File: src/rtl/multicycle_controller.sv
// multicycle_controller: FETCH/DECODE/EXEC/MEM/WB MIPS control FSM with memory handshake, wait timeout and sticky trap
module multicycle_controller #(
  parameter int MEM_WAIT_MAX = 15,
  parameter bit EN_OVF_TRAP  = 1'b1
) (
  input  logic       clk,
  input  logic       rst_n,
  input  logic [5:0] opcode,
  input  logic [5:0] funct,
  input  logic       zero,
  input  logic       ovf,
  input  logic       mem_ready,
  output logic       mem_req,
  output logic       IRWr,
  output logic       PCWr,
  output logic       RegWr,
  output logic       MemWr,
  output logic [1:0] RegDst,
  output logic [1:0] Mem2Reg,
  output logic [1:0] NPCSel,
  output logic [1:0] EXTOp,
  output logic       ALUSrc,
  output logic [2:0] ALUOp,
  output logic       SetFlag,
  output logic       ovf_flag,
  output logic       illegal,
  output logic       timeout,
  output logic [2:0] state
);
  typedef enum logic [2:0] {FETCH = 3'd0, DECODE = 3'd1, EXEC = 3'd2, MEM = 3'd3, WB = 3'd4, TRAP = 3'd5} state_t;
  localparam logic [5:0] OP_R = 6'b000000, OP_ORI = 6'b001101, OP_LUI = 6'b001111, OP_LW = 6'b100011;
  localparam logic [5:0] OP_SW = 6'b101011, OP_BEQ = 6'b000100, OP_J = 6'b000010, OP_JAL = 6'b000011;
  localparam logic [5:0] OP_ADDI = 6'b001000, OP_ADDIU = 6'b001001;
  localparam logic [5:0] FN_ADDU = 6'b100001, FN_SUBU = 6'b100011, FN_SLT = 6'b101010, FN_JR = 6'b001000;
  state_t state_q, state_d;
  logic [7:0] wait_cnt_q, wait_cnt_d;
  logic ovf_q, ovf_d, ovf_flag_q, ovf_flag_d, illegal_q, illegal_d, timeout_q, timeout_d;
  logic req, ir_wr, pc_wr, reg_wr, mem_wr, wait_hit, suppress;
  logic is_r, is_addu, is_subu, is_slt, is_jr, is_ori, is_lui, is_lw, is_sw, is_beq, is_j, is_jal, is_addi, is_addiu, legal;
  assign is_r     = opcode == OP_R;
  assign is_addu  = is_r && funct == FN_ADDU;
  assign is_subu  = is_r && funct == FN_SUBU;
  assign is_slt   = is_r && funct == FN_SLT;
  assign is_jr    = is_r && funct == FN_JR;
  assign is_ori   = opcode == OP_ORI;
  assign is_lui   = opcode == OP_LUI;
  assign is_lw    = opcode == OP_LW;
  assign is_sw    = opcode == OP_SW;
  assign is_beq   = opcode == OP_BEQ;
  assign is_j     = opcode == OP_J;
  assign is_jal   = opcode == OP_JAL;
  assign is_addi  = opcode == OP_ADDI;
  assign is_addiu = opcode == OP_ADDIU;
  assign legal = is_addu | is_subu | is_slt | is_jr | is_ori | is_lui | is_lw | is_sw | is_beq | is_j | is_jal | is_addi | is_addiu;
  assign RegDst  = (is_addu | is_subu | is_slt) ? 2'b01 : is_jal ? 2'b10 : 2'b00;
  assign ALUSrc  = is_ori | is_lui | is_lw | is_sw | is_addi | is_addiu;
  assign Mem2Reg = is_lw ? 2'b01 : is_jal ? 2'b10 : 2'b00;
  assign NPCSel  = is_beq ? {1'b0, zero} : (is_j | is_jal) ? 2'b10 : is_jr ? 2'b11 : 2'b00;
  assign EXTOp   = is_lui ? 2'b10 : (is_lw | is_sw | is_addi | is_addiu) ? 2'b01 : 2'b00;
  assign ALUOp   = (is_subu | is_beq) ? 3'b001 : is_slt ? 3'b100 : (is_ori | is_lui) ? 3'b011 : (is_jal | is_jr) ? 3'b101 : 3'b000;
  assign SetFlag = is_addi;
  // A memory phase gives up on the cycle the wait count would reach the limit, unless ready arrives then
  assign wait_hit = wait_cnt_q == 8'(MEM_WAIT_MAX - 1);
  assign suppress = EN_OVF_TRAP && SetFlag && ovf_q;
  // Next state, sticky flags and per-state strobes
  always_comb begin
    state_d    = state_q;
    ovf_d      = ovf_q;
    ovf_flag_d = ovf_flag_q;
    illegal_d  = illegal_q;
    timeout_d  = timeout_q;
    req        = 1'b0;
    ir_wr      = 1'b0;
    pc_wr      = 1'b0;
    reg_wr     = 1'b0;
    mem_wr     = 1'b0;
    case (state_q)
      FETCH: begin
        req = 1'b1;
        if (mem_ready) begin
          ir_wr   = 1'b1;
          state_d = DECODE;
        end else if (wait_hit) begin
          timeout_d = 1'b1;
          state_d   = TRAP;
        end
      end
      DECODE: begin
        if (!legal) begin
          illegal_d = 1'b1;
          state_d   = TRAP;
        end else if (is_j | is_jal) begin
          pc_wr   = 1'b1;
          reg_wr  = is_jal;
          state_d = FETCH;
        end else state_d = EXEC;
      end
      EXEC: begin
        ovf_d = ovf;
        if (is_beq | is_jr) begin
          pc_wr   = 1'b1;
          state_d = FETCH;
        end else if (is_lw | is_sw) state_d = MEM;
        else state_d = WB;
      end
      MEM: begin
        req = 1'b1;
        if (mem_ready) begin
          mem_wr = is_sw;
          pc_wr  = is_sw;
          if (is_sw) state_d = FETCH;
          else state_d = WB;
        end else if (wait_hit) begin
          timeout_d = 1'b1;
          state_d   = TRAP;
        end
      end
      WB: begin
        reg_wr     = ~suppress;
        ovf_flag_d = ovf_flag_q | suppress;
        pc_wr      = 1'b1;
        state_d    = FETCH;
      end
      default: state_d = TRAP;
    endcase
    wait_cnt_d = (req && !mem_ready && !wait_hit) ? wait_cnt_q + 8'd1 : 8'd0;
  end
  // State and sticky flag registers with synchronous active-low reset
  always_ff @(posedge clk) begin
    if (!rst_n) begin
      state_q    <= FETCH;
      wait_cnt_q <= 8'd0;
      ovf_q      <= 1'b0;
      ovf_flag_q <= 1'b0;
      illegal_q  <= 1'b0;
      timeout_q  <= 1'b0;
    end else begin
      state_q    <= state_d;
      wait_cnt_q <= wait_cnt_d;
      ovf_q      <= ovf_d;
      ovf_flag_q <= ovf_flag_d;
      illegal_q  <= illegal_d;
      timeout_q  <= timeout_d;
    end
  end
  assign mem_req  = rst_n & req;
  assign IRWr     = rst_n & ir_wr;
  assign PCWr     = rst_n & pc_wr;
  assign RegWr    = rst_n & reg_wr;
  assign MemWr    = rst_n & mem_wr;
  assign ovf_flag = ovf_flag_q;
  assign illegal  = illegal_q;
  assign timeout  = timeout_q;
  assign state    = state_q;
endmodule

File: config.mk
export PLATFORM = asap7
export DESIGN_NAME = multicycle_controller
export DESIGN_NICKNAME = d
export VERILOG_FILES = /design/src/rtl/multicycle_controller.sv
export SDC_FILE = /design/constraint.sdc
export NUM_CORES = 1
export LEC_CHECK = 0
export BUFFER_PORTS_ARGS = -buffer_cell BUFx2_ASAP7_75t_R
export CAP_MARGIN = 20
export CORE_UTILIZATION = 40
export CORNER = TC
export DETAILED_ROUTE_END_ITERATION = 12
export PLACE_DENSITY = 0.74
export SETUP_SLACK_MARGIN = 15.0
export SYNTH_ARGS = -nofsm -noshare
export SYNTH_HDL_FRONTEND = slang
export SYNTH_SLANG_ARGS = --single-unit
export TNS_END_PERCENT = 100
File: constraint.sdc
# times in ps, capacitances in fF
create_clock -name clk -period 370 [get_ports clk]
set_input_delay 74 -clock clk [delete_from_list [all_inputs] [get_ports clk]]
set_output_delay 74 -clock clk [all_outputs]
set_load 0.5 [all_outputs]
File: asap7_excerpts/config.mk
# From asap7/config.mk (excerpt)
# A value set with ?= is a default, which the design's own settings replace.
export DONT_USE_CELLS          = *x1p*_ASAP7* *xp*_ASAP7*
export DONT_USE_CELLS          += SDF* ICG*
export MIN_ROUTING_LAYER       ?= M2
export MIN_CLK_ROUTING_LAYER   ?= M4
export MAX_ROUTING_LAYER       ?= M7
File: asap7_excerpts/tech.lef
# From asap7/lef/asap7_tech_1x_201209.lef (excerpt)
LAYER M2
  TYPE ROUTING ;
  DIRECTION HORIZONTAL ;
  WIDTH 0.018 ;
  PITCH 0.045 0.036 ;
END M2
LAYER M3
  TYPE ROUTING ;
  DIRECTION VERTICAL ;
  PITCH 0.036 ;
  WIDTH 0.018 ;
END M3
LAYER M4
  TYPE ROUTING ;
  DIRECTION HORIZONTAL ;
  PITCH 0.048 ;
  WIDTH 0.024 ;
END M4
LAYER M5
  TYPE ROUTING ;
  DIRECTION VERTICAL ;
  PITCH 0.048 ;
  WIDTH 0.024 ;
END M5
LAYER M6
  TYPE ROUTING ;
  DIRECTION HORIZONTAL ;
  PITCH 0.064 ;
  WIDTH 0.032 ;
END M6
LAYER M7
  TYPE ROUTING ;
  DIRECTION VERTICAL ;
  PITCH 0.064 ;
  WIDTH 0.032 ;
  TYPE ROUTING ;
  DIRECTION VERTICAL ;
END M7
# From asap7/lef/asap7sc7p5t_28_R_1x_220121a.lef (excerpt)
SITE asap7sc7p5t
  CLASS CORE ;
  SIZE 0.054 BY 0.270 ;
END asap7sc7p5t
File: asap7_excerpts/setRC.tcl
# From asap7/setRC.tcl (excerpt)
# Resistance in kohm and capacitance in fF, per um of wire. Final timing uses extracted values instead.
set_layer_rc -layer M2 -resistance 4.62311E-02 -capacitance 1.84542E-01
set_layer_rc -layer M3 -resistance 3.63251E-02 -capacitance 1.53955E-01
set_layer_rc -layer M4 -resistance 2.03083E-02 -capacitance 1.89434E-01
set_layer_rc -layer M5 -resistance 1.93005E-02 -capacitance 1.71593E-01
set_layer_rc -layer M6 -resistance 1.18619E-02 -capacitance 1.76146E-01
set_layer_rc -layer M7 -resistance 1.25311E-02 -capacitance 1.47030E-01
set_wire_rc -signal -resistance 3.23151E-02 -capacitance 1.73323E-01
set_wire_rc -clock -resistance 5.13971E-02 -capacitance 1.44549E-01
File: asap7_excerpts/cells.lib
/* Parts of the Liberty data used for synthesis and timing (excerpt, values as in the source).
   Cells: for some kinds of gate, the type with the most instances after synthesis. Some cells of
   the worst setup path after layout are included. Delay tables are given for some arcs of that
   path, cut to the rows and columns near its slews and loads. Of an arc's conditions, only those
   that set its delay on the path are kept. All files have the units and conditions of the first.
   Other cells, attributes and tables are omitted. */
/* asap7/lib/NLDM/asap7sc7p5t_AO_RVT_TT_nldm_211120.lib.gz */
library (asap7sc7p5t_AO_RVT_TT_nldm_211120) {
  delay_model : table_lookup;
  capacitive_load_unit (1,ff);
  leakage_power_unit : "1pW";
  time_unit : "1ps";
  voltage_unit : "1V";
  input_threshold_pct_fall : 50;
  input_threshold_pct_rise : 50;
  nom_temperature : 25;
  nom_voltage : 0.7;
  output_threshold_pct_fall : 50;
  output_threshold_pct_rise : 50;
  slew_lower_threshold_pct_fall : 10;
  slew_lower_threshold_pct_rise : 10;
  slew_upper_threshold_pct_fall : 90;
  slew_upper_threshold_pct_rise : 90;
  operating_conditions (PVT_0P7V_25C) {
    process : 1;
    temperature : 25;
    voltage : 0.7;
  }
  lu_table_template (delay_template_7x7_x1) {
    variable_1 : input_net_transition;
    variable_2 : total_output_net_capacitance;
  }
  cell (AO32x1_ASAP7_75t_R) {
    area : 0.11664;
    pin (Y) {
      direction : output;
      function : "(A1 * A2 * A3) + (B1 * B2)";
      timing () {
        related_pin : "B1";
        timing_sense : positive_unate;
        timing_type : combinational;
        when : "(A1 * A2 * !A3 * B2)";
        cell_rise (delay_template_7x7_x1) {
          index_1 ("5, 10, 20");
          index_2 ("0.72, 1.44, 2.88");
          values ( \
            "22.8149, 26.7738, 33.4418", \
            "24.3975, 28.3548, 35.023", \
            "27.4928, 31.416, 38.1013" \
          );
        }
      }
    }
    pin (A1) {
      direction : input;
      capacitance : 0.502399;
      rise_capacitance : 0.498511;
      fall_capacitance : 0.502399;
    }
    pin (A2) {
      direction : input;
      capacitance : 0.416872;
      rise_capacitance : 0.416872;
      fall_capacitance : 0.413182;
    }
    pin (A3) {
      direction : input;
      capacitance : 0.465327;
      rise_capacitance : 0.465327;
      fall_capacitance : 0.461051;
    }
    pin (B1) {
      direction : input;
      capacitance : 0.443051;
      rise_capacitance : 0.443051;
      fall_capacitance : 0.443037;
    }
    pin (B2) {
      direction : input;
      capacitance : 0.401133;
      rise_capacitance : 0.401133;
      fall_capacitance : 0.395474;
    }
  }
}
/* asap7/lib/NLDM/asap7sc7p5t_INVBUF_RVT_TT_nldm_220122.lib.gz */
library (asap7sc7p5t_INVBUF_RVT_TT_nldm_211120) {
  lu_table_template (delay_template_7x7_x1) {
    variable_1 : input_net_transition;
    variable_2 : total_output_net_capacitance;
  }
  cell (BUFx2_ASAP7_75t_R) {
    area : 0.0729;
    leakage_power () {
      value : 136.426;
    }
    pin (Y) {
      direction : output;
      function : "A";
      timing () {
        related_pin : "A";
        timing_sense : positive_unate;
        timing_type : combinational;
        cell_fall (delay_template_7x7_x1) {
          index_1 ("5, 10");
          index_2 ("1.44, 2.88");
          values ( \
            "18.469, 21.5177", \
            "20.1543, 23.2247" \
          );
        }
      }
    }
    pin (A) {
      direction : input;
      capacitance : 0.534279;
      rise_capacitance : 0.534279;
      fall_capacitance : 0.53423;
    }
  }
  cell (BUFx3_ASAP7_75t_R) {
    area : 0.08748;
    pin (Y) {
      direction : output;
      function : "A";
      timing () {
        related_pin : "A";
        timing_sense : positive_unate;
        timing_type : combinational;
        cell_rise (delay_template_7x7_x1) {
          index_1 ("5, 10, 20, 40");
          index_2 ("1.44, 2.88, 5.76");
          values ( \
            "15.3359, 17.743, 21.9643", \
            "17.108, 19.5031, 23.7218", \
            "20.3993, 22.7706, 26.961", \
            "25.6271, 28.069, 32.3295" \
          );
        }
      }
    }
    pin (A) {
      direction : input;
      capacitance : 0.62959;
      rise_capacitance : 0.62959;
      fall_capacitance : 0.629566;
    }
  }
  cell (INVx1_ASAP7_75t_R) {
    area : 0.04374;
    leakage_power () {
      value : 51.1588;
    }
    pin (Y) {
      direction : output;
      function : "!A";
    }
    pin (A) {
      direction : input;
      capacitance : 0.619928;
      rise_capacitance : 0.619928;
      fall_capacitance : 0.619647;
    }
  }
}
/* asap7/lib/NLDM/asap7sc7p5t_OA_RVT_TT_nldm_211120.lib.gz */
library (asap7sc7p5t_OA_RVT_TT_nldm_211120) {
  lu_table_template (delay_template_7x7_x1) {
    variable_1 : input_net_transition;
    variable_2 : total_output_net_capacitance;
  }
  cell (OA21x2_ASAP7_75t_R) {
    area : 0.10206;
    leakage_power () {
      value : 177.822;
    }
    pin (Y) {
      direction : output;
      function : "(A1 * B) + (A2 * B)";
      timing () {
        related_pin : "A2";
        timing_sense : positive_unate;
        timing_type : combinational;
        cell_rise (delay_template_7x7_x1) {
          index_1 ("10, 20");
          index_2 ("1.44, 2.88");
          values ( \
            "21.9589, 25.6327", \
            "25.0815, 28.7889" \
          );
        }
      }
    }
    pin (A1) {
      direction : input;
      capacitance : 0.554684;
      rise_capacitance : 0.547145;
      fall_capacitance : 0.554684;
    }
    pin (A2) {
      direction : input;
      capacitance : 0.584891;
      rise_capacitance : 0.583924;
      fall_capacitance : 0.584891;
    }
    pin (B) {
      direction : input;
      capacitance : 0.572654;
      rise_capacitance : 0.572654;
      fall_capacitance : 0.565111;
    }
  }
}
/* asap7/lib/NLDM/asap7sc7p5t_SEQ_RVT_TT_nldm_220123.lib */
library (asap7sc7p5t_SEQ_RVT_TT_nldm_220123) {
  cell (DFFHQNx1_ASAP7_75t_R) {
    area : 0.2916;
    leakage_power () {
      value : 229.737;
    }
    pin (QN) {
      direction : output;
      function : "IQN";
    }
    pin (CLK) {
      direction : input;
      capacitance : 0.474736;
      rise_capacitance : 0.474467;
      fall_capacitance : 0.474736;
    }
    pin (D) {
      direction : input;
      capacitance : 0.558822;
      rise_capacitance : 0.558822;
      fall_capacitance : 0.555706;
    }
    ff (IQN,IQNN) {
      clocked_on : "CLK";
      next_state : "!D";
    }
  }
}
/* asap7/lib/NLDM/asap7sc7p5t_SIMPLE_RVT_TT_nldm_211120.lib.gz */
library (asap7sc7p5t_SIMPLE_RVT_TT_nldm_211120) {
  lu_table_template (delay_template_7x7_x1) {
    variable_1 : input_net_transition;
    variable_2 : total_output_net_capacitance;
  }
  cell (AND3x1_ASAP7_75t_R) {
    area : 0.08748;
    leakage_power () {
      value : 100.76;
    }
    pin (Y) {
      direction : output;
      function : "(A * B * C)";
    }
    pin (A) {
      direction : input;
      capacitance : 0.589755;
      rise_capacitance : 0.589102;
      fall_capacitance : 0.589755;
    }
    pin (B) {
      direction : input;
      capacitance : 0.553015;
      rise_capacitance : 0.553015;
      fall_capacitance : 0.541101;
    }
    pin (C) {
      direction : input;
      capacitance : 0.55229;
      rise_capacitance : 0.55229;
      fall_capacitance : 0.539277;
    }
  }
  cell (NAND2x1_ASAP7_75t_R) {
    area : 0.08748;
    pin (Y) {
      direction : output;
      function : "(!A) + (!B)";
      timing () {
        related_pin : "A";
        timing_sense : negative_unate;
        timing_type : combinational;
        cell_rise (delay_template_7x7_x1) {
          index_1 ("20, 40, 80");
          index_2 ("0.72, 1.44");
          values ( \
            "15.7507, 18.7545", \
            "21.3315, 25.3203", \
            "29.1912, 34.8475" \
          );
        }
      }
    }
    pin (A) {
      direction : input;
      capacitance : 0.990183;
      rise_capacitance : 0.990183;
      fall_capacitance : 0.953971;
    }
    pin (B) {
      direction : input;
      capacitance : 0.990331;
      rise_capacitance : 0.988843;
      fall_capacitance : 0.990331;
    }
  }
  cell (OR5x1_ASAP7_75t_R) {
    area : 0.11664;
    pin (Y) {
      direction : output;
      function : "(A) + (B) + (C) + (D) + (E)";
      timing () {
        related_pin : "B";
        timing_sense : positive_unate;
        timing_type : combinational;
        cell_fall (delay_template_7x7_x1) {
          index_1 ("10, 20");
          index_2 ("0.72, 1.44");
          values ( \
            "41.3453, 45.8883", \
            "43.4673, 48.015" \
          );
        }
      }
      timing () {
        related_pin : "E";
        timing_sense : positive_unate;
        timing_type : combinational;
        cell_fall (delay_template_7x7_x1) {
          index_1 ("20, 40, 80");
          index_2 ("1.44, 2.88");
          values ( \
            "52.9409, 60.2208", \
            "56.1852, 63.4548", \
            "61.1164, 68.4875" \
          );
        }
      }
    }
    pin (A) {
      direction : input;
      capacitance : 0.516661;
      rise_capacitance : 0.516661;
      fall_capacitance : 0.515297;
    }
    pin (B) {
      direction : input;
      capacitance : 0.469667;
      rise_capacitance : 0.458156;
      fall_capacitance : 0.469667;
    }
    pin (C) {
      direction : input;
      capacitance : 0.468006;
      rise_capacitance : 0.456165;
      fall_capacitance : 0.468006;
    }
    pin (D) {
      direction : input;
      capacitance : 0.468636;
      rise_capacitance : 0.457041;
      fall_capacitance : 0.468636;
    }
    pin (E) {
      direction : input;
      capacitance : 0.505944;
      rise_capacitance : 0.493509;
      fall_capacitance : 0.505944;
    }
  }
}
# Yosys cells after proc, flatten, opt, wreduce, memory -nomap -nowiden
# Index checks and enable logic that the tools add are counted.
[totals] latchBits=0 regBits=15 input_bits=17 romBits=0 ram_bits=0 mem_count=0 wordCells=106 output_inout_bits=24
[op_classes] n_mux=33 order_cmp=0 bitwise=33 n_div=0 n_reduce_logical=15 mul=0 n_eq_ne=18 n_shift=0 addsub=1
[ops] op="3-bit two-way mux" count=11
[ops] op="6-bit by 4-bit == test with 1-bit output, second input constant" count=5
[ops] op="6-bit == test, second input constant" count=5
[ops] op="1-bit bitwise OR" count=25
[ops] op="2-bit two-way mux" count=8
[ops] op="3-bit one-hot mux with 5 select lines" count=1
[ops] op="6-bit by 2-bit == test with 1-bit output, second input constant" count=2
[ops] op="1-bit two-way mux" count=11
[ops] op="8-bit by 1-bit adder with 8-bit output, second input constant" count=1
[ops] op="8-bit by 4-bit == test with 1-bit output, second input constant" count=1
[ops] op="1-bit logical AND" count=7
[ops] op="3-bit by 2-bit == test with 1-bit output, second input constant" count=2
[ops] op="6-bit by 3-bit == test with 1-bit output, second input constant" count=1
[ops] op="6-bit zero test" count=1
[ops] op="1-bit bitwise AND" count=5
[ops] op="1-bit one-hot mux with 4 select lines" count=1
[ops] op="2-bit AND reduction" count=2
[ops] op="3-bit by 1-bit == test with 1-bit output, second input constant" count=1
[ops] op="3-bit == test, second input constant" count=1
[ops] op="3-bit zero test" count=1
[ops] op="1-bit NOT" count=3
[ops] op="3-bit AND reduction" count=1
[ops] op="1-bit zero test" count=2
[ops] op="1-bit one-hot mux with 2 select lines" count=1
[ops] op="2-bit OR reduction" count=1

# Logic depth before layout (Yosys ltp)
[logic_depth] word_depth=17 ltp_mapped=7 mapped_depth_nobuf=6

# Worst setup path after synthesis
# OpenSTA, ideal clock, no wires.
[synth_path] path_type="input -> output" startpoint="input opcode[1]" endpoint="output PCWr" cell_stages=6 n_path_buf=1 path_slack_ps=39.8 arrival_time_ps=256.2 t_required_ps=296.0 path_cell_list="BUFx6f > OR5x1 > OR5x1 > NAND2x1 > AO32x1 > OA21x2"
[synth_between] elab_chain_cells=17 elab_cells_between_ends=34 cone_classes="eq/ne (9); mux (5); bitwise (15); reduce/logical (5)"
[synth_rtl] item="start, declared" line_no="8" text="input logic [5:0] opcode,"
[synth_rtl] item="6-bit zero test" line_no="40" text="assign is_r = opcode == OP_R;"
[synth_rtl] item="1-bit logical AND (on tied branches)" line_no="41, 42"
[synth_rtl] item="1-bit bitwise OR (12 in a row)" line_no="54" text="assign legal = is_addu | is_subu | is_slt | is_jr | is_ori | is_lui | is_lw | is_sw | is_beq | is_j | is_jal | ..."
[synth_rtl] item="1-bit two-way mux" line_no="89" text="if (!legal) begin"
[synth_rtl] item="1-bit one-hot mux with 4 select lines *" line_no="77" text="case (state_q)"
[synth_rtl] item="1-bit bitwise AND *" line_no="148" text="assign PCWr = rst_n & pc_wr;"
[synth_rtl] item="end, declared" line_no="15" text="output logic PCWr,"
# Every way passes the cells marked *; elsewhere a longest branch is shown, timed or not.

# Worst setup path after layout
[layout_path] startpoint="input opcode[2]" endpoint="output PCWr"
# The elaborated chain is that of the path after synthesis.

# Cells and area after synthesis, for the excerpt's cell types
[synth_cells_by_type] cell="INVx1" count=18 total_area_um2=0.787
[synth_cells_by_type] cell="DFFHQNx1" count=15 total_area_um2=4.374
[synth_cells_by_type] cell="AND3x1" count=15 total_area_um2=1.312
[synth_cells_by_type] cell="BUFx2" count=9 total_area_um2=0.656
[synth_cells_by_type] cell="OA21x2" count=7 total_area_um2=0.714
[synth_cells_by_type] cell="NAND2x1" count=7 total_area_um2=0.612
[synth_cells_by_type] cell="OR5x1" count=3 total_area_um2=0.350
[synth_cells_by_type] cell="AO32x1" count=2 total_area_um2=0.233
[synth_cells_by_type] cell="other types (22)" count=68 total_area_um2=7.071
[synth_cells_by_type] cell="total" count=144 total_area_um2=16.111

# Cell delays on the worst setup path of the routed design
# Loads are pin plus wire capacitance. Wire resistance can move a delay away from a plain table lookup.
[layout_launch] path_type="input -> output" input_arrival_ps=74.0
[layout_path_arcs] cell="BUFx2" arc="A->Y" edge_in_out="fall->fall" input_wire_delay_ps=0.1 in_slew_ps=0.3 load_cap_fF=2.09 arc_delay_ps=18.2
[layout_path_arcs] cell="OR5x1" arc="B->Y" edge_in_out="fall->fall" input_wire_delay_ps=0.1 in_slew_ps=11.9 load_cap_fF=1.41 arc_delay_ps=46.1
[layout_path_arcs] cell="OR5x1" arc="E->Y" edge_in_out="fall->fall" input_wire_delay_ps=0.1 in_slew_ps=21.4 load_cap_fF=1.91 arc_delay_ps=55.5
[layout_path_arcs] cell="NAND2x1" arc="A->Y" edge_in_out="fall->rise" input_wire_delay_ps=0.2 in_slew_ps=25.5 load_cap_fF=1.12 arc_delay_ps=19.1
[layout_path_arcs] cell="AO32x1" arc="B1->Y" edge_in_out="rise->rise" input_wire_delay_ps=0.1 in_slew_ps=19.8 load_cap_fF=0.81 arc_delay_ps=27.9
[layout_path_arcs] cell="OA21x2" arc="A2->Y" edge_in_out="rise->rise" input_wire_delay_ps=0.1 in_slew_ps=14.6 load_cap_fF=0.89 arc_delay_ps=22.0
[layout_path_arcs] cell="BUFx3" arc="A->Y" edge_in_out="rise->rise" input_wire_delay_ps=0.1 in_slew_ps=10.3 load_cap_fF=0.69 arc_delay_ps=16.0
[layout_path_end] arrival_time_ps=279.5 t_required_ps=296.0 path_slack_ps=16.5

==> results.toml <==
[synth]
ys_types = 30
yosysSeqAreaShare = 0.271
syn_area_um2 = 16.1
syn_area_per_cell_um2 = 0.112
yosysWarningCount = 1
netlist_instances = 144
synth.ff_latch_count = 15
synth_nets = 161

[place]
port_buffers = 40
place_hpwl_um = 303
globalplace.congestion = 0.502

[timing]
finalHoldViolCount = 0
fmax_mhz = 2830
worst_slew_margin_rel = 0.775
setup_viol_count_final = 0
fin_skew_ps = 3.05
period_share = 0.955
fin_crit_ps = 354
setup_tns_ps = 0
worst_pin_slew_ps = 72.1
rsz0062_at_grt = "yes"
maxSlewViolCount = 0

[cts]
cts_buffers = 3
clk_pin_slew_ps = 28
cts_tree = "built"
clock_latency_ps = 44
clk_path_buf_depth = 2
cts_hold_buffers = 0
h-tree-depth = 1
cts.sink_count = 15
ctsRootBufferMaster = "BUFx2"

[setup_path]
cp-endpoint = "PCWr"
endpoint_kind = "primary output"
start_kind = "primary input"
crit_path_start = "opcode[2]"
criticalPathCategory = "in -> out"
path_max_fanout = 3
crit_required_ps = 296
rr_endpoint = "wait_cnt_q[7]"
reg2reg_slack_ps = 108
cp.arrival_ps = 280
r2r_cells = 5
r2r_start = "wait_cnt_q[0]"

[drt]
drt-pass1-iter-count = 2
routed_wl_um = 374
routedWlPerCell_um = 1.63
drt-vias-per-instance = 6.47
drt_first_iter_violations = 29
drc = 0
ant_nets = 0
vias = 1487

[cells_and_area]
n_antenna_cell = 0
final_nets = 202
utilization = 0.527
syn_to_final_growth_pct = 28.2
final_layout_size_suffix_gt1_frac = 0.435

[die]
core_region_area_um2 = 39.2
initial_utilization = 0.411
die_area_um2 = 69.7
pin_count = 41
fp.dieW_um = 8.35
fp.dieH_um = 8.35
rows = 23

[power]
switching_power_mw = 0.0338
p_sw_frac = 0.281
pwr-share-seq = 0.447
p_int_mw = 0.0865
powerDensity_nw_per_um2 = 5820
clkPwrFrac = 0.299
ir_drop_v = 0.00147
power_frac_comb = 0.255
power_leakage_nw = 20.0

[global_route]
gr-usage-all-layers = 0.0690
grt_pass1_wl_um = 617
grt_pass1_vias = 1422
overflow = 0
grt_max_degree = 13

[run_status]
status = "completed"

[run]
maxCapViolations = 0

[min_path]
hold_class = "reg -> reg"
hold_start = "ovf_flag"
## routing by layer
metal	GRT usage	wire, um	vias up
M1	-	-	590
M2	0.149	137	762
M3	0.134	172	104
M4	0.0230	36	31
M5	0.0318	28	0
M6	0	0	0
M7	0	0	-
## cell usage after synthesis
library cell | count | area (um2)
INVx1 | 18 | 0.787
AND3x1 | 15 | 1.31
DFFHQNx1 | 15 | 4.37
AND2x2 | 10 | 0.875
AND4x1 | 9 | 0.919
BUFx2 | 9 | 0.656
AO21x1 | 7 | 0.612
NAND2x1 | 7 | 0.612
OA21x2 | 7 | 0.714
OR4x1 | 7 | 0.714
NOR2x1 | 6 | 0.525
OR3x1 | 6 | 0.525
OR2x2 | 4 | 0.350
OR5x1 | 3 | 0.350
AND5x1 | 2 | 0.233
AO32x1 | 2 | 0.233
AOI21x1 | 2 | 0.233
OAI21x1 | 2 | 0.233
XOR2x2 | 2 | 0.321
AND3x2 | 1 | 0.102
AND4x2 | 1 | 0.117
AO22x1 | 1 | 0.131
AO33x2 | 1 | 0.146
AOI211x1 | 1 | 0.175
BUFx6f | 1 | 0.146
INVx2 | 1 | 0.0583
NOR3x1 | 1 | 0.160
OA211x2 | 1 | 0.117
OA31x2 | 1 | 0.219
XNOR2x2 | 1 | 0.160
## final cells by class
| class | count | area, um2 |
|---|---|---|
| Timing Repair Buffer | 46 | 3.59 |
| Multi-Input combinational cell | 100 | 10.1 |
| Inverter | 19 | 0.846 |
| Fill cell | 224 | 18.6 |
| Sequential cell | 15 | 4.37 |
| Tap cell | 46 | 1.34 |
| Clock buffer | 4 | 0.423 |
## how the worst min path moves through the flow
stage,endpoint,depth (start not counted)
finish,ovf_flag,1
detailed placement,ovf_flag,1
global placement,ovf_flag,1
global route,ovf_flag,1
floorplan,ovf_flag,1
CTS,ovf_flag,1
## power groups by stage
| stage | Sequential (mW) | Combinational (mW) | Clock [mW] |
|---|---|---|---|
| after CTS | 0.0537 | 0.0300 | 0.0361 |
| final | 0.0537 | 0.0306 | 0.0359 |
| after global placement | 0.0557 | 0.0294 | 0 |
| after global routing | 0.0540 | 0.0322 | 0.0379 |
| after floorplan | 0.0537 | 0.0229 | 0 |
| after detailed placement | 0.0558 | 0.0298 | 0 |
## timing repair
action	CTS	global route
setup buffers	1	1
resized for setup	0	7
endpoints found under the setup margin	2	2
hold endpoints to repair	0	0
pin swaps	3	7
## cell usage in the layout, fill, tap and decap left out, types with 2 or more instances in the layout
cell | netlist | final
XOR2x2 | 2 | 2
AOI21x1 | 2 | 2
AO21x1 | 7 | 7
NOR2x1 | 6 | 6
OR4x1 | 7 | 7
AO32x1 | 2 | 2
BUFx2 | 9 | 39
OR3x1 | 6 | 6
NAND2x1 | 7 | 7
AND2x2 | 10 | 10
INVx1 | 18 | 18
OAI21x1 | 2 | 2
OR2x2 | 4 | 4
OR5x1 | 3 | 3
DFFHQNx1 | 15 | 15
AND5x1 | 2 | 2
AND4x1 | 9 | 9
AND3x1 | 15 | 15
BUFx3 | 0 | 8
OA21x2 | 7 | 7
## state kept, by name, indices dropped and copies added, names as in the netlist
name / cells
wait_cnt_q: 8
state: 3
illegal: 1
ovf_flag: 1
ovf_q: 1
timeout: 1
## critical path, stage by stage
cell,delay (ps)
BUFx2,18
OR5x1,46
OR5x1,55
NAND2x1,19
AO32x1,28
OA21x2,22
BUFx3,16
## logic make-up after synthesis
| group | Yosys count | synth area share |
|---|---|---|
| flops | 15 | 0.271 |
| simple gates | 72 | 0.422 |
| buf+inv | 29 | 0.102 |
| xor+xnor | 3 | 0.0299 |
| compound gates | 25 | 0.175 |
## metrics by stage
stage	instances	instance area [um2]	power, mW	hold slack, ps	setup slack [ps]
floorplan	144	16.1	0.0767	51.5	39.8
global placement	224	19.9	0.0851	53.0	13.9
detailed placement	224	19.9	0.0856	53.4	11.6
CTS	229	20.4	0.120	53.2	15.4
global route	230	20.7	0.124	56.6	11.9
finish	230	20.7	0.120	52.9	16.5
Power figures use the tool's default switching activity.
